===== src/rtl/imem_loader_pkg.sv =====
// Shared constants for the core and the boot-time IMEM loader.
// Loader state encoding, header size and default capacity/timeout live here.
package imem_loader_pkg;

  localparam int XLEN = 32;
  localparam int WORD_BYTES = XLEN / 8;

  localparam int HDR_BYTES = 4;
  localparam int DEF_MEM_BYTES = 4096;
  localparam int DEF_TIMEOUT_CYCLES = 1000000;

  typedef enum logic [2:0] {
    LD_IDLE  = 3'd0,
    LD_LEN   = 3'd1,
    LD_DATA  = 3'd2,
    LD_FLUSH = 3'd3,
    LD_DONE  = 3'd4,
    LD_ERR   = 3'd5
  } ld_state_t;

  // Little-endian byte insert: lane k occupies bits [8k+7:8k].
  function automatic logic [XLEN-1:0] put_lane(input logic [XLEN-1:0] w,
                                               input logic [1:0]      lane,
                                               input logic [7:0]      b);
    logic [XLEN-1:0] r;
    r = w;
    r[8*int'(lane) +: 8] = b;
    return r;
  endfunction

endpackage


===== src/rtl/imem_loader_byte_packer.sv =====
// Packs a byte stream into little-endian words; a tail byte emits a
// zero-filled partial word. Emitted words are registered, one-cycle word_valid.
module byte_packer
  import imem_loader_pkg::*;
(
  input  logic            clk,
  input  logic            rst_n,
  input  logic            clear,
  input  logic            byte_valid,
  input  logic [7:0]      byte_data,
  input  logic            byte_last,
  output logic            word_valid,
  output logic [XLEN-1:0] word
);

  logic [XLEN-1:0] acc;
  logic [1:0]      lane;

  always_ff @(posedge clk or negedge rst_n) begin
    if (!rst_n) begin
      acc        <= '0;
      lane       <= '0;
      word_valid <= 1'b0;
      word       <= '0;
    end else begin
      word_valid <= 1'b0;
      if (clear) begin
        acc  <= '0;
        lane <= '0;
      end else if (byte_valid) begin
        if (lane == 2'd3 || byte_last) begin
          // acc is zeroed after every emit, so unfilled upper lanes read 0
          word       <= put_lane(acc, lane, byte_data);
          word_valid <= 1'b1;
          acc        <= '0;
          lane       <= '0;
        end else begin
          acc  <= put_lane(acc, lane, byte_data);
          lane <= lane + 2'd1;
        end
      end
    end
  end

endmodule


===== src/rtl/imem_loader.sv =====
// Boot loader: length-prefixed byte stream in, word writes to IMEM port A out.
// Holds the core in reset until the final word has been committed.
module imem_loader
  import imem_loader_pkg::*;
#(
  parameter int MEM_BYTES      = DEF_MEM_BYTES,
  parameter int TIMEOUT_CYCLES = DEF_TIMEOUT_CYCLES
) (
  input  logic        clk,
  input  logic        rst_n,
  input  logic        start,
  input  logic [7:0]  rx_data,
  input  logic        rx_valid,
  output logic        rx_ready,
  output logic [3:0]  mem_we,
  output logic [31:0] mem_addr,
  output logic [31:0] mem_di,
  output logic        core_rst_n,
  output logic        busy,
  output logic        done,
  output logic        err,
  output ld_state_t   dbg_state
);

  localparam int IW = $clog2(TIMEOUT_CYCLES + 1);

  // Handshake: a byte moves on rx_valid && rx_ready; rx_ready depends only on
  // the current state (high in LEN/DATA), so it never depends on rx_valid.

  ld_state_t       state, state_nx;
  logic [IW-1:0]   idle_cnt;
  logic [1:0]      hdr_cnt;
  logic [31:0]     len_acc;
  logic [31:0]     hdr_len;
  logic [31:0]     remaining;
  logic [29:0]     word_index;

  logic            loading;
  logic            accept;
  logic            hdr_last;
  logic            len_bad;
  logic            data_last;
  logic            timeout;
  logic            restart;
  logic            pk_clear;
  logic            pk_word_valid;
  logic [XLEN-1:0] pk_word;

  assign loading   = (state == LD_LEN) || (state == LD_DATA);
  assign rx_ready  = loading;
  assign accept    = rx_valid && loading;
  assign hdr_len   = put_lane(len_acc, hdr_cnt, rx_data);
  assign hdr_last  = (state == LD_LEN) && accept && (hdr_cnt == 2'(HDR_BYTES - 1));
  assign len_bad   = (hdr_len == 32'd0) || (hdr_len > 32'(MEM_BYTES));
  assign data_last = (state == LD_DATA) && accept && (remaining == 32'd1);
  // An accepted byte in the expiry cycle wins over the timeout.
  assign timeout   = loading && !accept && (idle_cnt == IW'(TIMEOUT_CYCLES - 1));
  assign restart   = start && ((state == LD_IDLE) || (state == LD_DONE) || (state == LD_ERR));
  assign pk_clear  = restart || timeout;

  byte_packer u_packer (
    .clk        (clk),
    .rst_n      (rst_n),
    .clear      (pk_clear),
    .byte_valid ((state == LD_DATA) && accept),
    .byte_data  (rx_data),
    .byte_last  (data_last),
    .word_valid (pk_word_valid),
    .word       (pk_word)
  );

  always_comb begin
    state_nx = state;
    case (state)
      LD_IDLE, LD_DONE, LD_ERR: if (start) state_nx = LD_LEN;
      LD_LEN: begin
        if (timeout)       state_nx = LD_ERR;
        else if (hdr_last) state_nx = len_bad ? LD_ERR : LD_DATA;
      end
      LD_DATA: begin
        if (timeout)        state_nx = LD_ERR;
        else if (data_last) state_nx = LD_FLUSH;
      end
      LD_FLUSH: state_nx = LD_DONE;
      default:  state_nx = LD_IDLE;
    endcase
  end

  always_ff @(posedge clk or negedge rst_n) begin
    if (!rst_n) begin
      state      <= LD_IDLE;
      busy       <= 1'b0;
      done       <= 1'b0;
      err        <= 1'b0;
      core_rst_n <= 1'b0;
      idle_cnt   <= '0;
      hdr_cnt    <= '0;
      len_acc    <= '0;
      remaining  <= '0;
      word_index <= '0;
    end else begin
      state      <= state_nx;
      busy       <= (state_nx == LD_LEN) || (state_nx == LD_DATA) || (state_nx == LD_FLUSH);
      done       <= (state_nx == LD_DONE);
      err        <= (state_nx == LD_ERR);
      core_rst_n <= (state_nx == LD_DONE);

      if (restart) begin
        idle_cnt   <= '0;
        hdr_cnt    <= '0;
        len_acc    <= '0;
        remaining  <= '0;
        word_index <= '0;
      end else begin
        if (!loading || accept || timeout) idle_cnt <= '0;
        else                               idle_cnt <= idle_cnt + IW'(1);

        if ((state == LD_LEN) && accept) begin
          len_acc <= hdr_len;
          hdr_cnt <= hdr_cnt + 2'd1;
          if (hdr_last && !len_bad) begin
            remaining  <= hdr_len;
            word_index <= '0;
          end
        end

        if ((state == LD_DATA) && accept) remaining <= remaining - 32'd1;

        // Address advances after each committed write, so the write uses the old index.
        if (pk_word_valid) word_index <= word_index + 30'd1;
      end
    end
  end

  assign mem_we    = {4{pk_word_valid}};
  assign mem_addr  = pk_word_valid ? {word_index, 2'b00} : 32'd0;
  assign mem_di    = pk_word_valid ? pk_word : 32'd0;
  assign dbg_state = state;

endmodule


===== config.mk =====
export PLATFORM = asap7
export DESIGN_NAME = imem_loader
export DESIGN_NICKNAME = d
export VERILOG_FILES = /design/src/rtl/imem_loader_pkg.sv /design/src/rtl/imem_loader_byte_packer.sv /design/src/rtl/imem_loader.sv
export SDC_FILE = /design/constraint.sdc
export NUM_CORES = 1
export LEC_CHECK = 0
export ABC_AREA = 0
export ABC_CLOCK_PERIOD_IN_PS = 440
export CORE_AREA = 1 1 15.4 18.5
export CORNER = BC
export DETAILED_ROUTE_END_ITERATION = 10
export DIE_AREA = 0 0 16.4 19.5
export DONT_BUFFER_PORTS = 1
export PLACE_DENSITY = 0.93
export SYNTH_ARGS = -nofsm -noshare
export SYNTH_HDL_FRONTEND = slang
export SYNTH_SLANG_ARGS = --single-unit

===== constraint.sdc =====
# times in ps, capacitances in fF
create_clock -name clk -period 440 [get_ports clk]
set_clock_uncertainty 5 [all_clocks]
set_input_delay 66 -clock clk [delete_from_list [all_inputs] [get_ports clk]]
set_output_delay 66 -clock clk [all_outputs]
set_load 10 [all_outputs]

===== asap7_excerpts/config.mk =====
# Some lines of asap7/config.mk
# The design's config.mk overrides what is set with ?=.
export DONT_USE_CELLS          = *x1p*_ASAP7* *xp*_ASAP7*
export DONT_USE_CELLS          += SDF* ICG*
export MIN_ROUTING_LAYER       ?= M2
export MIN_CLK_ROUTING_LAYER   ?= M4
export MAX_ROUTING_LAYER       ?= M7

===== asap7_excerpts/tech.lef =====
# Some lines of asap7/lef/asap7_tech_1x_201209.lef
LAYER M2
  TYPE ROUTING ;
  DIRECTION HORIZONTAL ;
  WIDTH 0.018 ;
  PITCH 0.045 0.036 ;
END M2
LAYER M3
  TYPE ROUTING ;
  DIRECTION VERTICAL ;
  PITCH 0.036 ;
  WIDTH 0.018 ;
END M3
LAYER M4
  TYPE ROUTING ;
  DIRECTION HORIZONTAL ;
  PITCH 0.048 ;
  WIDTH 0.024 ;
END M4
LAYER M5
  TYPE ROUTING ;
  DIRECTION VERTICAL ;
  PITCH 0.048 ;
  WIDTH 0.024 ;
END M5
LAYER M6
  TYPE ROUTING ;
  DIRECTION HORIZONTAL ;
  PITCH 0.064 ;
  WIDTH 0.032 ;
END M6
LAYER M7
  TYPE ROUTING ;
  DIRECTION VERTICAL ;
  PITCH 0.064 ;
  WIDTH 0.032 ;
  TYPE ROUTING ;
  DIRECTION VERTICAL ;
END M7
# Some lines of asap7/lef/asap7sc7p5t_28_R_1x_220121a.lef
SITE asap7sc7p5t
  CLASS CORE ;
  SIZE 0.054 BY 0.270 ;
END asap7sc7p5t

===== asap7_excerpts/setRC.tcl =====
# Some lines of asap7/setRC.tcl
# Resistance in kohm and capacitance in fF, per um of wire. Final timing uses extracted values instead.
set_layer_rc -layer M2 -resistance 4.62311E-02 -capacitance 1.84542E-01
set_layer_rc -layer M3 -resistance 3.63251E-02 -capacitance 1.53955E-01
set_layer_rc -layer M4 -resistance 2.03083E-02 -capacitance 1.89434E-01
set_layer_rc -layer M5 -resistance 1.93005E-02 -capacitance 1.71593E-01
set_layer_rc -layer M6 -resistance 1.18619E-02 -capacitance 1.76146E-01
set_layer_rc -layer M7 -resistance 1.25311E-02 -capacitance 1.47030E-01
set_wire_rc -signal -resistance 3.23151E-02 -capacitance 1.73323E-01
set_wire_rc -clock -resistance 5.13971E-02 -capacitance 1.44549E-01

===== asap7_excerpts/cells.lib =====
/* Excerpt of the cell library that the flow read, with its values unchanged. It holds, for a
   selection of cell families, the type with the most total area after synthesis of the first run.
   Some cells of the worst setup path after layout of the first run are included. Delay tables are
   given for some arcs of that path, cut to the rows and columns near its slews and loads. Where
   several tables fit an arc's edges, the slowest sets its delay; tables that set no delay on this
   path are left out. All files have the units and conditions of the first. Other cells, attributes
   and tables are omitted. */
/* asap7/lib/NLDM/asap7sc7p5t_AO_RVT_FF_nldm_211120.lib.gz */
library (asap7sc7p5t_AO_RVT_FF_nldm_211120) {
  delay_model : table_lookup;
  capacitive_load_unit (1,ff);
  leakage_power_unit : "1pW";
  time_unit : "1ps";
  voltage_unit : "1V";
  nom_temperature : 0;
  nom_voltage : 0.77;
  operating_conditions (PVT_0P77V_0C) {
    process : 1;
    temperature : 0;
    voltage : 0.77;
  }
  lu_table_template (delay_template_7x7_x1) {
    variable_1 : input_net_transition;
    variable_2 : total_output_net_capacitance;
  }
  cell (AO21x1_ASAP7_75t_R) {
    area : 0.08748;
    leakage_power () {
      value : 82.0151;
    }
    pin (Y) {
      direction : output;
      function : "(A1 * A2) + (B)";
      max_capacitance : 46.08;
    }
    pin (A1) {
      direction : input;
      capacitance : 0.620008;
    }
    pin (A2) {
      direction : input;
      capacitance : 0.634173;
    }
    pin (B) {
      direction : input;
      capacitance : 0.634463;
    }
  }
  cell (AO32x1_ASAP7_75t_R) {
    area : 0.11664;
    pin (Y) {
      direction : output;
      function : "(A1 * A2 * A3) + (B1 * B2)";
      max_capacitance : 46.08;
      timing () {
        related_pin : "A2";
        timing_sense : positive_unate;
        timing_type : combinational;
        when : "(A1 * A3 * !B1 * !B2)";
        cell_rise (delay_template_7x7_x1) {
          index_1 ("40, 80");
          index_2 ("0.72, 1.44");
          values ( \
            "22.7385, 25.3188", \
            "26.8593, 29.4885" \
          );
        }
      }
    }
    pin (A1) {
      direction : input;
      capacitance : 0.555933;
    }
    pin (A2) {
      direction : input;
      capacitance : 0.469737;
    }
    pin (A3) {
      direction : input;
      capacitance : 0.517448;
    }
    pin (B1) {
      direction : input;
      capacitance : 0.485909;
    }
    pin (B2) {
      direction : input;
      capacitance : 0.443089;
    }
  }
}
/* asap7/lib/NLDM/asap7sc7p5t_INVBUF_RVT_FF_nldm_220122.lib.gz */
library (asap7sc7p5t_INVBUF_RVT_FF_nldm_211120) {
  lu_table_template (delay_template_7x7_x1) {
    variable_1 : input_net_transition;
    variable_2 : total_output_net_capacitance;
  }
  cell (INVx1_ASAP7_75t_R) {
    area : 0.04374;
    pin (Y) {
      direction : output;
      function : "!A";
      max_capacitance : 46.08;
      timing () {
        related_pin : "A";
        timing_sense : negative_unate;
        timing_type : combinational;
        cell_rise (delay_template_7x7_x1) {
          index_1 ("80, 160");
          index_2 ("5.76, 11.52, 23.04");
          values ( \
            "41.2033, 59.6935, 89.9615", \
            "55.8996, 80.5968, 117.616" \
          );
        }
      }
    }
    pin (A) {
      direction : input;
      capacitance : 0.683716;
    }
  }
}
/* asap7/lib/NLDM/asap7sc7p5t_SIMPLE_RVT_FF_nldm_211120.lib.gz */
library (asap7sc7p5t_SIMPLE_RVT_FF_nldm_250407) {
  lu_table_template (delay_template_7x7) {
    variable_1 : input_net_transition;
    variable_2 : total_output_net_capacitance;
  }
  cell (AND5x1_ASAP7_75t_R) {
    area : 0.11664;
    pin (Y) {
      direction : output;
      function : "(A * B * C * D * E)";
      max_capacitance : 368.64;
      timing () {
        related_pin : "D";
        timing_sense : positive_unate;
        timing_type : combinational;
        cell_rise (delay_template_7x7) {
          index_1 ("5, 10, 20");
          index_2 ("5.76, 11.52");
          values ( \
            "42.9185, 58.836", \
            "43.6827, 59.6158", \
            "45.0067, 60.9195" \
          );
        }
      }
    }
    pin (A) {
      direction : input;
      capacitance : 0.565781;
    }
    pin (B) {
      direction : input;
      capacitance : 0.521039;
    }
    pin (C) {
      direction : input;
      capacitance : 0.519626;
    }
    pin (D) {
      direction : input;
      capacitance : 0.519304;
    }
    pin (E) {
      direction : input;
      capacitance : 0.560405;
    }
  }
  cell (NAND2x1_ASAP7_75t_R) {
    area : 0.08748;
    pin (Y) {
      direction : output;
      function : "(!A) + (!B)";
      max_capacitance : 46.08;
      timing () {
        related_pin : "A";
        timing_sense : negative_unate;
        timing_type : combinational;
        cell_rise (delay_template_7x7) {
          index_1 ("80, 160");
          index_2 ("5.76, 11.52, 23.04");
          values ( \
            "44.9163, 62.784, 93.2773", \
            "61.2265, 84.8613, 121.191" \
          );
        }
      }
    }
    pin (A) {
      direction : input;
      capacitance : 1.07898;
    }
    pin (B) {
      direction : input;
      capacitance : 1.08055;
    }
  }
  cell (NOR2x1_ASAP7_75t_R) {
    area : 0.08748;
    cell_leakage_power : 45.8729;
    leakage_power () {
      value : 45.8729;
    }
    pin (Y) {
      direction : output;
      function : "(!A * !B)";
      max_capacitance : 46.08;
    }
    pin (A) {
      direction : input;
      capacitance : 1.08944;
    }
    pin (B) {
      direction : input;
      capacitance : 1.10419;
    }
  }
  cell (XNOR2x2_ASAP7_75t_R) {
    area : 0.16038;
    pin (Y) {
      direction : output;
      function : "(A * B) + (!A * !B)";
      max_capacitance : 92.16;
      timing () {
        related_pin : "B";
        timing_sense : negative_unate;
        timing_type : combinational;
        when : "!A";
        cell_fall (delay_template_7x7) {
          index_1 ("5, 10, 20, 40");
          index_2 ("1.44, 2.88");
          values ( \
            "24.56, 27.1547", \
            "25.7601, 28.3497", \
            "27.6704, 30.2613", \
            "30.3133, 32.8804" \
          );
        }
      }
    }
    pin (A) {
      direction : input;
      capacitance : 1.08224;
    }
    pin (B) {
      direction : input;
      capacitance : 1.01434;
    }
  }
}
/* asap7/lib/NLDM/asap7sc7p5t_SEQ_RVT_FF_nldm_220123.lib */
library (asap7sc7p5t_SEQ_RVT_FF_nldm_220123) {
  lu_table_template (delay_template_7x7) {
    variable_1 : input_net_transition;
    variable_2 : total_output_net_capacitance;
  }
  cell (DFFASRHQNx1_ASAP7_75t_R) {
    area : 0.37908;
    leakage_power () {
      value : 190.671;
    }
    pin (QN) {
      direction : output;
      function : "IQN";
      max_capacitance : 46.08;
      timing () {
        related_pin : "CLK";
        timing_sense : non_unate;
        timing_type : rising_edge;
        cell_fall (delay_template_7x7) {
          index_1 ("5, 10, 20, 40");
          index_2 ("11.52, 23.04");
          values ( \
            "71.9257, 99.6584", \
            "73.4601, 101.169", \
            "76.2625, 103.966", \
            "80.4174, 108.155" \
          );
        }
      }
    }
    pin (CLK) {
      direction : input;
      capacitance : 0.503152;
    }
    pin (D) {
      direction : input;
      capacitance : 0.623429;
    }
    pin (RESETN) {
      direction : input;
      capacitance : 0.802909;
    }
    pin (SETN) {
      direction : input;
      capacitance : 1.16446;
    }
    ff (IQN,IQNN) {
      clear : "!SETN";
      clocked_on : "CLK";
      next_state : "!D";
      preset : "!RESETN";
    }
  }
}

## Yosys cells after proc, flatten, opt, wreduce, memory -nomap -nowiden

Cells that the tools add are included.

- Add/subtract/negate cells: 7
- Multipliers: 0
- Divide/modulo/power cells: 0
- $lt $le $gt $ge: 1
- Eq/ne operators: 14
- Shifts and indexed selects: 4
- Mux-type cells: 34
- Bitwise gates (word level): 1
- Reduce and logical (&&, ||, !) cells: 34

Operator list:

| operator | count |
|---|---|
| two-way mux 32 bit | 11 |
| two-way mux 30 bit | 4 |
| negator 5 -> 33 bit | 2 |
| variable shift 8 x 33 -> 32 bit, first input constant | 2 |
| indexed part select 8 x 33 -> 32 bit | 2 |
| bitwise mux 32 bit | 2 |
| two-way mux 20 bit | 2 |
| == test 32 x 1 -> 1 bit, second input constant | 1 |
| greater-than comparator 32 x 13 -> 1 bit, second input constant | 1 |
| logical NOT 32 bit | 1 |
| subtractor 32 x 1 -> 32 bit, second input constant | 1 |
| adder 30 x 1 -> 30 bit, second input constant | 1 |
| adder 20 x 1 -> 20 bit, second input constant | 1 |
| == test 20 bit, second input constant | 1 |
| two-way mux 3 bit | 6 |
| == test 3 x 2 -> 1 bit, second input constant | 4 |
| == test 3 bit, second input constant | 4 |
| one-hot mux 3 bit (4 select lines) | 1 |
| nonzero test 3 bit | 4 |
| logical OR 1 bit | 10 |
| two-way mux 2 bit | 5 |
| logical AND 1 bit | 9 |
| == test 3 x 1 -> 1 bit, second input constant | 2 |
| adder 2 x 1 -> 2 bit, second input constant | 2 |
| 9 further kinds | 16 |

- Register bits after elaboration: 189
- Latch bits: 0
- Bits in writable memories: 0
- Memory bits (read-only): 0
- Memories: 0

## Depth between registers and ports, before layout

Gate-level depths: netlist of the first run.

- Depth in word-level cells: 12
- Gate-level depth with buffers: 12
- Mapped depth without buffers: 9

## Hierarchy

Synthesis of the first run repeated with hierarchy kept, for this count alone.

- Cells, all modules: 1189
- Area, all modules: 160.628 µm²

By module, submodules not included:

| module | times used | cells an instance | area each (µm²) |
|---|---|---|---|
| imem_loader | 1 | 887 | 115.036 |
| byte_packer | 1 | 302 | 45.592 |

## Least setup slack after synthesis of the first run

Ideal clock, no wire load.

- Path kind: reg2reg
- Start: reg word_index[0]
- End: reg word_index[29]
- Setup time: 14.5 ps
- Data arrival time: 307.5 ps
- Slack: 112.9 ps
- Cell stages (with the launch flop): 12
- Path buffers: 3
- Cells stage by stage: DFFASRHQNx1 BUFx6f OR4x1 OR5x1 BUFx3 OR3x2 OR5x1 BUFx3 OR5x1 OR2x2 OAI21x1 AND2x4

- Cells in the longest elaborated chain, start to end: 3

RTL lines:

| item | line | RTL |
|---|---|---|
| start: declaration | imem_loader.sv:36 | `logic [29:0] word_index;` |
| start signal: assignment | imem_loader.sv:130 | `if (pk_word_valid) word_index <= word_index + 30'd1;` |
| adder 30 x 1 -> 30 bit | imem_loader.sv:130 |  |
| two-way mux 30 bit | imem_loader.sv:130 |  |
| two-way mux 30 bit | imem_loader.sv:108 | `if (restart) begin` |

Every way passes these cells.
A chain may end at the register's enable or synchronous reset.

## Final worst setup path of the first run

- Start: reg hdr_cnt[1]
- End: reg remaining[10]

- Cells in the longest elaborated chain, start to end: 9
- Elaborated cells between the ends (all ways): 17

RTL lines:

| item | line | RTL |
|---|---|---|
| start: declaration | imem_loader.sv:32 | `logic [1:0] hdr_cnt;` |
| start signal: assignment | imem_loader.sv:120 | `hdr_cnt <= hdr_cnt + 2'd1;` |
| negator 5 -> 33 bit | imem_loader_pkg.sv:27 | `r[8*int'(lane) +: 8] = b;` |
| indexed part select 8 x 33 -> 32 bit / variable shift 8 x 33 -> 32 bit (equally long branches) | imem_loader_pkg.sv:27 |  |
| bitwise mux 32 bit | imem_loader_pkg.sv:27 |  |
| greater-than comparator 32 x 13 -> 1 bit / logical NOT 32 bit (equally long branches) | imem_loader.sv:54 | `assign len_bad = (hdr_len == 32'd0) \|\| (hdr_len > 32'(MEM_BYTES));` |
| logical OR 1 bit | imem_loader.sv:54 |  |
| logical NOT 1 bit | imem_loader.sv:121 | `if (hdr_last && !len_bad) begin` |
| logical AND 1 bit | imem_loader.sv:121 |  |
| nonzero test 3 bit (no source line) | -- |  |
| AND reduction 2 bit (no source line) | -- |  |
| end signal: assignment | imem_loader.sv:122 | `remaining <= hdr_len;` |
| end signal: assignment | imem_loader.sv:127 | `if ((state == LD_DATA) && accept) remaining <= remaining - 32'd1;` |
| end: declaration | imem_loader.sv:35 | `logic [31:0] remaining;` |

Parallel ways exist; a longest one is shown, timed or not. The select of a mux whose other input is x is not followed.

## The excerpt's cells in the synthesized netlist of the first run

Cells by type:

| cell | count | area (µm²) |
|---|---|---|
| DFFASRHQNx1 | 189 | 71.646 |
| NOR2x1 | 96 | 8.398 |
| AO21x1 | 78 | 6.823 |
| AO32x1 | 58 | 6.765 |
| NAND2x1 | 68 | 5.949 |
| INVx1 | 112 | 4.899 |
| AND5x1 | 5 | 0.583 |
| XNOR2x2 | 3 | 0.481 |
| other types (27) | 500 | 51.059 |
| total | 1109 | 156.604 |

## Worst setup path after layout of the first run, arc by arc

Extracted parasitics: loads include the wires, and delays are computed at the effective capacitance, not at the whole load.

- Path kind: reg2reg
- Launch clock arrival: 64.3 ps

Arc by arc:

| cell | timing arc | edges | wire delay to the input (ps) | input slew (ps) | fanout | load (fF) | cell delay (ps) | output arrival (ps) |
|---|---|---|---|---|---|---|---|---|
| DFFASRHQNx1 | CLK -> QN | rise -> fall | 0.0 | 13.8 | 17 | 14.24 | 80.1 | 144.4 |
| INVx1 | A -> Y | fall -> rise | 0.3 | 84.3 | 9 | 7.46 | 47.2 | 191.9 |
| AND3x1 | A -> Y | rise -> rise | 0.7 | 63.4 | 1 | 0.92 | 26.8 | 219.4 |
| AO21x1 | B -> Y | rise -> rise | 0.1 | 11.1 | 1 | 0.71 | 12.0 | 231.5 |
| AND5x1 | D -> Y | rise -> rise | 0.1 | 9.2 | 1 | 1.43 | 31.5 | 263.1 |
| XNOR2x2 | B -> Y | rise -> fall | 0.2 | 16.0 | 3 | 2.12 | 28.1 | 291.4 |
| OR4x1 | A -> Y | fall -> fall | 0.2 | 10.8 | 20 | 17.02 | 63.8 | 355.4 |
| NAND2x1 | A -> Y | fall -> rise | 1.3 | 94.9 | 8 | 8.16 | 55.4 | 412.1 |
| AO32x1 | A2 -> Y | rise -> rise | 1.2 | 72.1 | 1 | 0.74 | 26.1 | 439.4 |

- Data arrival time: 439.5 ps
- Required time: 482.1 ps
- Slack: 42.6 ps

==> results.md, run 1 <==
- Outcome: complete, but fails checks
- Failing checks: hold timing, slew limit
- Port bufs: 0
- Area growth syn-to-layout: 8.491%
- Finish-stage setup viols: 0
- Antenna-violating nets left: 0
- Site row count: 64
- #FFs+latches synth: 189
- WP buf/inv: 1
- Skew-Pair Late Insertion Delay: 67 ps
- DRT Pass-1 Iters: 6
- CP Class: register to register
- Die Height: 19.50 um
- Register area share after synthesis: 45.75%
- Drt total wl: 3192 um
- CTS tree: done
- Gpl congestion: 0.5857
- Routed vias/inst: 8.164
- Synth Instances: 1109
- Share of cells above drive strength 1: 16.43%
- Setup TNS: 0 ps
- Multi-input logic area: 73.37 sq um
- RSZ-0062 raised after global routing: no
- Post-synth top area share: 45.75%
- Critical Path Max Stage Delay: 80 ps
- GRT busiest layer: M2
- CP Launch Type: register
- Area leader, netlist: DFFASRHQNx1
- Vias: 11429
- Routed wire per std cell: 2.280 um
- # diodes: 0
- I/O pin count: 88
- Inserted Clock Buffers: 17
- Slowest-stage cell, CP: DFFASRHQNx1
- Crit end category: register
- M4 Usage GRT: 2.897%
- Syn_area_per_cell: 0.1412 sq um
- VDD IR max: 0.004204 V
- Synth warn: 1
- Mapped cell area: 156.6 sq um
- Vias in the first global route: 9916
- Slew Limit Fails: 42
- CORE AREA: 248.2 sq um
- Ys async rst share: 100.0%
- Largest cells by area after synthesis: DFFASRHQNx1 (46%), NOR2x1 (5.4%), AO21x1 (4.4%)
- Clk buf depth: 2
- Initial Util: 63.09%
- Largest net degree at the start of global routing: 166
- # DRC: 0
- Drt first-iter violations: 451
- Fmax: 2.516 GHz
- Fin. Hold Viols: 2
- Crit-path max FO: 20
- Leakage: 80.32 nW
- Ys flop type: DFFASRHQNx1
- WHS: -4.765 ps
- Grt ovf: 0
- Sequential cell area: 71.65 sq um
- Relative slew slack: -7.724%
- Clock transition at path regs: 14 ps
- Placed inst area: 163.4 sq um
- M3 usage in global routing: 25.15%
- Final Power: 0.002084 W
- H-Tree Level Count: 4
- CTS root buf: BUFx4
- Layout fillers: 1174
- CTS sink cnt: 189
- Die area: 319.8 sq um
- Crit share post-route: 90.32%
- Hold WC Path Type: input pin to async pin
- GRT Total Usage: 12.07%
- Detailed placement HPWL: 2049 um
- PwrDens: 12270 nW/um^2
- Yosys cell types: 35
- Post-layout nets: 1271
- Worst slew pin tran: 344.7 ps
- Worst EP required: 482 ps
- Die X: 16.40 um
- First-pass GRT wire length: 5054 um
- Critical path, cell by cell: INVx1, AND3x1, AO21x1, AND5x1, XNOR2x2, OR4x1, NAND2x1, AO32x1
- Min Tclk post-route: 397.4 ps
- CP arrival: 439 ps
- Fin area: 169.9 sq um
- Top Family by Delay on Critical Path: simple AND/OR/NAND/NOR gates
- Commonest cells after routing, fill and taps aside: DFFASRHQNx1 (189), TIEHIx1 (189), INVx1 (112)
- GR Layer Usage M2: 28.33%
- Max_cap viols: 0
==> stage by stage <==
| stage | utilization [%] | instances | worst slack, ps |
|---|---|---|---|
| after global placement | 65.83 | 1351 | 59.73 |
| after global routing | 68.45 | 1400 | 33.11 |
| final | 68.45 | 1400 | 42.58 |
| after detailed placement | 65.83 | 1351 | 55.19 |
| after CTS | 68.33 | 1396 | 49.21 |
| after floorplan | - | 1298 | 112.9 |
==> where the power goes <==
group          internal [W]  leakage, nW  switching (W)
Combinational      0.000382         55.4       0.000510
Sequential         0.000565         20.2      0.0000946
Clock              0.000292         4.66       0.000241
Total               0.00124         80.3       0.000846
==> final cells by class <==
cell class	instances	area share (%)
multi-input combinational	717	43.18
tap	128	2.197
clock buffer	26	2.703
clock inverter	6	0.3347
inverter	112	2.883
timing repair buffer	31	1.613
tie	191	4.917
sequential	189	42.17
==> what timing repair did <==
item / 4_1_cts / 5_1_grt
hold buffers: 13 / 4
hold endpoints to repair: 186 / 7
setup buffers: 0 / 0
==> cells by family after synthesis <==
kind of cell | after synthesis | synth area share (%)
simple gates | 368 | 21.23
compound gates | 340 | 24.70
buf+inv | 201 | 7.346
flops | 189 | 45.75
xor+xnor | 9 | 0.9217
other cells | 2 | 0.05586
==> final timing paths <==
check	cells past startpoint	to	startpoint	slack (ps)
setup / recovery	8	remaining[10]	hdr_cnt[1]	43
hold / removal	1	word_index[15]	rst_n	-5
setup reg to reg	8	remaining[10]	hdr_cnt[1]	43
hold reg to reg	1	u_packer.acc[16]	u_packer.acc[16]	34
max in group asynchronous	1	remaining[31]	rst_n	322
min in group clk	1	remaining[13]	rx_valid	4
==> cell usage after synthesis, types with 8 or more instances <==
cell type	n
OR2x2	19
AND3x1	59
BUFx2	85
NAND2x1	68
INVx1	112
OA21x2	33
OAI21x1	34
OAI22x1	26
AND2x2	35
OA211x2	45
DFFASRHQNx1	189
OR4x1	17
AND4x1	14
OR5x1	8
NOR2x1	96
AOI21x1	44
OR3x1	43
AO21x1	78
AO32x1	58
==> routing by layer <==
metal	wire length [um]	vias up
M4	501	104
M2	913	6209
M1	-	4006
M5	77	4
M6	3	0
M3	1694	1106
M7	0	-
==> flip-flops by register name (all words and copies together) (netlist names), 2 cells and up <==
signal         flops
word_index        30
u_packer.word     32
idle_cnt          20
u_packer.acc      32
hdr_cnt            2
u_packer.lane      2
remaining         32
dbg_state          3
len_acc           32
Note: power is estimated with default switching activity, not from simulation.
==> run 2, diff against run 1 <==
CORE_AREA = 1 1 15.6 18.7   (was 1 1 15.4 18.5)
DIE_AREA = 0 0 16.6 19.7   (was 0 0 16.4 19.5)
SYNTH_HIERARCHICAL = 1   (was unset)
SYNTH_MINIMUM_KEEP_SIZE = 0   (was unset)
==> run 2 against run 1 <==
The flow now finishes without violations. Die area up 2.3%. Utilization up 0.49 points. Flip-flop and latch count unchanged. Largest cell class unchanged. Final area rose by 3.4%. Global-route usage down 0.62 points. Synthesized cell count increased by 7.2%. Total power increased by 6.5%. Count of clock-buffer cells in the layout down 2. Fmax grew 8.3%. Critical path depth grew 2. Clock power rose by 7.0%.
==> results.md, run 2 <==
- Slowest-stage cell, CP: DFFASRHQNx1
- Fin. Hold Viols: 0 (-2)
- #FFs+latches synth: 189 (unchanged)
- # diodes: 0 (unchanged)
- RSZ-0062 raised after global routing: no
- P_sw: 0.0008824 W (+4.3%)
- Mapped cell area: 160.6 sq um (+2.6%)
- Grt ovf: 0 (unchanged)
- Site row count: 65 (+1.6%)
- Flop pwr share: 33.0% (+1.4 points)
- RR Startpoint: hdr_cnt[0]
- Largest cells by area after synthesis: DFFASRHQNx1 (45%), AO21x1 (5.5%), AND2x2 (5.2%)
- Setup TNS: 0 ps (unchanged)
- CTS tree: done
- Leakage: 90.87 nW (+13%)
- Share of cells above drive strength 1: 21.98% (+5.5 points)
- R2r setup slk: 73 ps (+30 ps)
- # DRC: 0 (unchanged)
- I/O pin count: 88 (unchanged)
- Drt total wl: 3136 um (-1.8%)
- Ys flop type: DFFASRHQNx1
- Ys async rst share: 100.0% (unchanged)
- Skew-Pair Late Insertion Delay: 66 ps (about the same)
- Synth Instances: 1189 (+7.2%)
- CP Launch Type: register
- Die area: 327.0 sq um (+2.3%)
- Area growth syn-to-layout: 9.412%
- Finish-stage setup viols: 0 (unchanged)
- Routed wire per std cell: 2.098 um (-8.0%)
- Port bufs: 0 (unchanged)
- Gpl congestion: 0.5974 (+2.0%)
- CP Class: register to register
- Worst EP required: 494 ps (+12 ps)
- Commonest cells after routing, fill and taps aside: DFFASRHQNx1 (189), TIEHIx1 (189), INVx1 (177)
- Area leader, netlist: DFFASRHQNx1
- Hold EP: u_packer/acc[10]
- Relative slew slack: 27.33% (+35 points)
- Outcome: finished, final reports clean
- Post-layout nets: 1364 (+7.3%)
- Critical Path Max Stage Delay: 55 ps (-25 ps)
- H-Tree Level Count: 4 (unchanged)
- Die Height: 19.70 um (+1.0%)
- DRT Pass-1 Iters: 4 (-2)
- Crit end category: register
- CP arrival: 421 ps (-19 ps)
- PwrDens: 12630 nW/um^2 (+2.9%)
- Combinational fraction of design power: 41.3% (-1.5 points)
- Crit share post-route: 83.43% (-6.9 points)
- Initial Util: 63.01% (-0.085 points)
- Vias in the first global route: 10274 (+3.6%)
- Switching part of the total: 39.76% (-0.81 points)
- Critical path, cell by cell: BUFx3, OR2x2, OR4x1, AO221x1, OR4x1, OR3x1, AO21x1, BUFx3, AO21x1, AO32x1
- Power share of the clock group: 25.6% (about the same)
- CTS sink cnt: 189 (unchanged)
- WHS: 2.462 ps (+7.227 ps)
- Cells on worst reg2reg path: 10 (+2)
- Clock transition at path regs: 13 ps (about the same)
- Worst hold stages: 1
- Critical Path Start: hdr_cnt[0]
- Int Pwr: 0.001337 W (+7.9%)
- Synth warn: 33 (+32)
- Syn_area_per_cell: 0.1351 sq um (-4.3%)
- Die X: 16.60 um (+1.2%)
- Register area share after synthesis: 44.60% (-1.1 points)
- Hold WC Path Type: input pin to register
- CTS root buf: BUFx4
- Largest net degree at the start of global routing: 190 (+14%)
- Inserted Clock Buffers: 17 (unchanged)
- Reg-to-Reg End: remaining[19]
- CORE AREA: 254.9 sq um (+2.7%)
- Min Tclk post-route: 367.1 ps (-30.31 ps)
- Antenna-violating nets left: 0 (unchanged)
- Sequential cell area: 71.65 sq um (unchanged)
- Yosys cell types: 46 (+31%)
- Most common cell in the synthesized netlist: DFFASRHQNx1
- Post-synth top area share: 44.60% (-1.1 points)
- Min-delay src: rx_data[2]
- Multi-input logic area: 75.41 sq um (+2.8%)
- Fmax: 2.724 GHz (+8.3%)
- Max_cap viols: 0 (unchanged)
- Final core utilization: 68.94% (+0.49 points)
- Routed vias/inst: 7.747 (-5.1%)
- Post-synth top cells: DFFASRHQNx1 (189), INVx1 (178), AO21x1 (101)
- Drt first-iter violations: 472 (+4.7%)
- Detailed placement HPWL: 2127 um (+3.8%)
- Layout fillers: 1228 (+4.6%)
- Crit-path max FO: 20 (unchanged)
- VDD IR max: 0.005163 V (+23%)
- Worst slew pin tran: 232.6 ps (-112.2 ps)
- GRT Total Usage: 11.44% (-0.62 points)
- Vias: 11582 (+1.3%)
- First-pass GRT wire length: 4996 um (-1.1%)
- Slew Limit Fails: 0 (-100%)
- Clk buf depth: 2 (unchanged)
[run 2: changes by cell type after synthesis, moves of 18 or more]
cell,change
BUFx2,-20
INVx1,+66
OAI22x1,-25
AND2x2,+60
AO32x1,-18
NOR2x1,-57
AO21x1,+23
[run 2: power groups by stage]
stage / clock, W / combinational [W] / sequential, W
floorplan: 0 / 0.000842 / 0.000711
global placement: 0 / 0.000872 / 0.000739
detailed placement: 0 / 0.000885 / 0.000741
CTS: 0.000569 / 0.000902 / 0.000732
global route: 0.000588 / 0.000948 / 0.000739
finish: 0.000569 / 0.000918 / 0.000733
[run 2: logic make-up after synthesis]
kind of cell / share of synthesized area (%)
flip-flops: 44.60
buffers and inverters: 8.369
other: 0.08169
XOR/XNOR: 0.5083
AND/OR/NAND/NOR: 22.97
AO/OA/AOI/OAI: 23.46
[run 2: timing repair]
| action | CTS | global route |
|---|---|---|
| endpoints found under the hold margin | 196 | 16 |
| hold buffers | 6 | 6 |
| setup buffers | 0 | 0 |
| setup endpoints to repair | 0 | 0 |
[run 2: critical path: cells and delay by family (launching register included)]
| family | cells | cell delay (ps) |
|---|---|---|
| AO/OA/AOI/OAI | 4 | 114 |
| buffers and inverters | 2 | 64 |
| flip-flops | 1 | 55 |
| AND/OR/NAND/NOR | 4 | 113 |
[run 2: metrics by stage]
step | power, W | instance area, sq um | cells | setup WS [ps]
after detailed placement | 0.001626 | 168.4 | 1449 | 83.56
final | 0.002219 | 175.7 | 1495 | 72.90
after CTS | 0.002203 | 174.7 | 1487 | 81.67
after floorplan | 0.001553 | 168.9 | 1377 | 108.2
after global placement | 0.001611 | 168.4 | 1449 | 85.76
after global routing | 0.002275 | 175.7 | 1495 | 67.93
[run 2: area by class of cell]
class | count | area share, %
Multi-Input combinational cell | 745 | 42.91
Sequential cell | 189 | 40.77
Tie cell | 191 | 4.754
Inverter | 180 | 4.513
Clock buffer | 24 | 2.721
Tap cell | 130 | 2.157
Timing Repair Buffer | 28 | 1.618
Clock inverter | 8 | 0.5641
[run 2: worst max-delay path by stage]
stage / slack, ps / depth (start not counted) / endpoint
after floorplan: 108 / 13 / u_packer/word[0]
after global placement: 86 / 10 / remaining[16]
after detailed placement: 84 / 10 / remaining[20]
after CTS: 82 / 10 / remaining[16]
after global routing: 68 / 10 / remaining[16]
final: 73 / 10 / remaining[19]
[run 2: routing by layer]
metal	vias up	track usage [%]	wire (um)
M7	-	0	0
M6	0	0	0
M5	0	2.713	83
M4	98	2.883	404
M3	980	24.37	1682
M2	6290	25.89	966
M1	4214	-	-
==> run 3, diff against run 2 <==
ABC_CLOCK_PERIOD_IN_PS = 350   (was 440)
clock period = 350 ps   (was 440 ps; I/O delays follow)
==> run 3 against run 2 <==
The flow now finishes with violations (hold timing). Routed wire length is 2.9% higher. Worst setup slack worse by 64 ps. Sequential power is 25% higher. Sequential share of layout area is 0.25 points lower. Critical path depth is 1 higher. Largest power group unchanged.
==> results.md, run 3 (synthesis results as in run 2) <==
- Setup TNS: 0 ps (unchanged)
- CP arrival: 384 ps (-37 ps)
- Post-Layout Cell Count: 1508 (+0.87%)
- # DRC: 0 (unchanged)
- Fmax: 2.932 GHz (+7.6%)
- Int Pwr: 0.001679 W (+26%)
- CP Class: register to register
- Max_cap viols: 0 (unchanged)
- Clk buf depth: 2 (unchanged)
- Area growth syn-to-layout: 10.08%
- Pre-CTS setup slack: 20.65 ps (-62.91 ps)
- RSZ-0062 raised after global routing: no
- CTS tree: done
- Worst slew pin tran: 252.3 ps (+19.72 ps)
- Power share of the clock group: 24.9% (-0.7 points)
- RR Startpoint: idle_cnt[1]
- Die X: 16.60 um (unchanged)
- # diodes: 0 (unchanged)
- Finish-stage setup viols: 0 (unchanged)
- Initial Util: 63.01% (unchanged)
- Switching part of the total: 39.89% (+0.12 points)
- Crit share post-route: 97.45% (+14 points)
- Routed wire per std cell: 2.140 um (+2.0%)
- Vias in the first global route: 10573 (+2.9%)
- I/O pin count: 88 (unchanged)
- Drt total wl: 3227 um (+2.9%)
- Failing checks: hold timing
- Grt ovf: 0 (unchanged)
- Min Tclk post-route: 341.1 ps (-26.03 ps)
- Inserted Clock Buffers: 17 (unchanged)
- Multi-input logic area: 75.41 sq um (unchanged)
- WHS: -0.1749 ps (-2.637 ps)
- H-Tree Level Count: 4 (unchanged)
- Vias: 11645 (+0.54%)
- Hold WC Path Type: input pin to async pin
- CTS root buf: BUFx4
- Crit end category: register
- Die area: 327.0 sq um (unchanged)
- Antenna-violating nets left: 0 (unchanged)
- Slew Limit Fails: 0 (unchanged)
- Skew-Pair Late Insertion Delay: 65 ps (about the same)
- Leakage: 92.07 nW (+1.3%)
- Site row count: 65 (unchanged)
- DRT Pass-1 Iters: 5 (+1)
- Gpl congestion: 0.6011 (+0.62%)
- Commonest cells after routing, fill and taps aside: DFFASRHQNx1 (189), TIEHIx1 (189), INVx1 (177)
- CP Launch Type: register
- P_sw: 0.001114 W (+26%)
- PwrDens: 15800 nW/um^2 (+25%)
- Crit-path max FO: 33 (+65%)
- Share of cells above drive strength 1: 22.71% (+0.74 points)
- Drt first-iter violations: 469 (-0.64%)
- R2r setup slk: 9 ps (-64 ps)
- CORE AREA: 254.9 sq um (unchanged)
- Layout fillers: 1214 (-1.1%)
- Post-layout nets: 1377 (+0.95%)
- First-pass GRT wire length: 5140 um (+2.9%)
- Largest net degree at the start of global routing: 190 (unchanged)
- Hold_buf cts: 11 (+5)
- Postcts setup bufs: 0 (unchanged)
- GRT Total Usage: 11.92% (+0.48 points)
- Port bufs: 0 (unchanged)
- Final Power: 0.002794 W (+26%)
- Outcome: complete, but fails checks
- Flop pwr share: 32.9% (about the same)
- Fin. Hold Viols: 2 (+2)
- Placed Cells: 1461 (+0.83%)
- VDD IR max: 0.005536 V (+7.2%)
- Sequential cell area: 71.65 sq um (unchanged)
- Final worst slack: 8.931 ps (-63.97 ps)
- Relative slew slack: 21.17% (-6.2 points)
- Die Height: 19.70 um (unchanged)
- Worst EP required: 393 ps (-101 ps)
- CTS sink cnt: 189 (unchanged)
- Detailed placement HPWL: 2166 um (+1.9%)
- Clock transition at path regs: 15 ps (+2 ps)
- Combinational fraction of design power: 42.2% (+0.9 points)
- Critical Path Start: idle_cnt[1]
- Routed vias/inst: 7.722 (-0.32%)
## run 3: cell type report
class                   instances  area share, %
multi-input cells             745          42.65
clock inverters                 8         0.7009
repair buffers                 41          2.169
clock buffers                  24          2.606
inverters                     180          4.486
tie cells                     191          4.725
flip-flops and latches        189          40.52
well taps                     130          2.144
## run 3: power by group through the flow
stage          Clock, W  Combinational, W  Sequential (W)
2_1_floorplan         0           0.00106        0.000893
3_3_place_gp          0           0.00112        0.000927
3_5_place_dp          0           0.00114        0.000928
4_1_cts        0.000699           0.00116        0.000917
5_1_grt        0.000725           0.00122        0.000926
6_report       0.000697           0.00118        0.000918
## run 3: through the flow
stage / area, sq um / utilization (%)
after floorplan: 168.9 / -
after global placement: 169.5 / 66.50
after detailed placement: 169.5 / 66.50
after CTS: 176.3 / 69.15
after global routing: 176.8 / 69.36
final: 176.8 / 69.36
## run 3: per-layer routing
metal	global-route usage, %	wire, um	share of wire, %	vias up
M1	-	-	-	4240
M2	25.63	977	30	6226
M3	25.95	1706	53	1068
M4	3.227	434	13	111
M5	3.283	110	3.4	0
M6	0	0	0	0
M7	0	0	0	-
## run 3: critical path: stages (launching register included)
cell and delay (ps):
DFFASRHQNx1 53, OR5x1 38, OR2x2 21, OR5x1 43, NOR3x1 17, OR2x2 22
INVx1 14, NAND2x1 12, AO21x1 19, INVx3 21, OA211x2 40, AOI21x1 10
## run 3: worst paths after layout
kind | to | cells past startpoint
setup / recovery | u_packer/word[20] | 11
hold / removal | u_packer/word[2] | 2
setup reg to reg | u_packer/word[20] | 11
hold reg to reg | u_packer/word[17] | 1
max in group asynchronous | len_acc[26] | 3
min in group clk | u_packer/acc[4] | 2
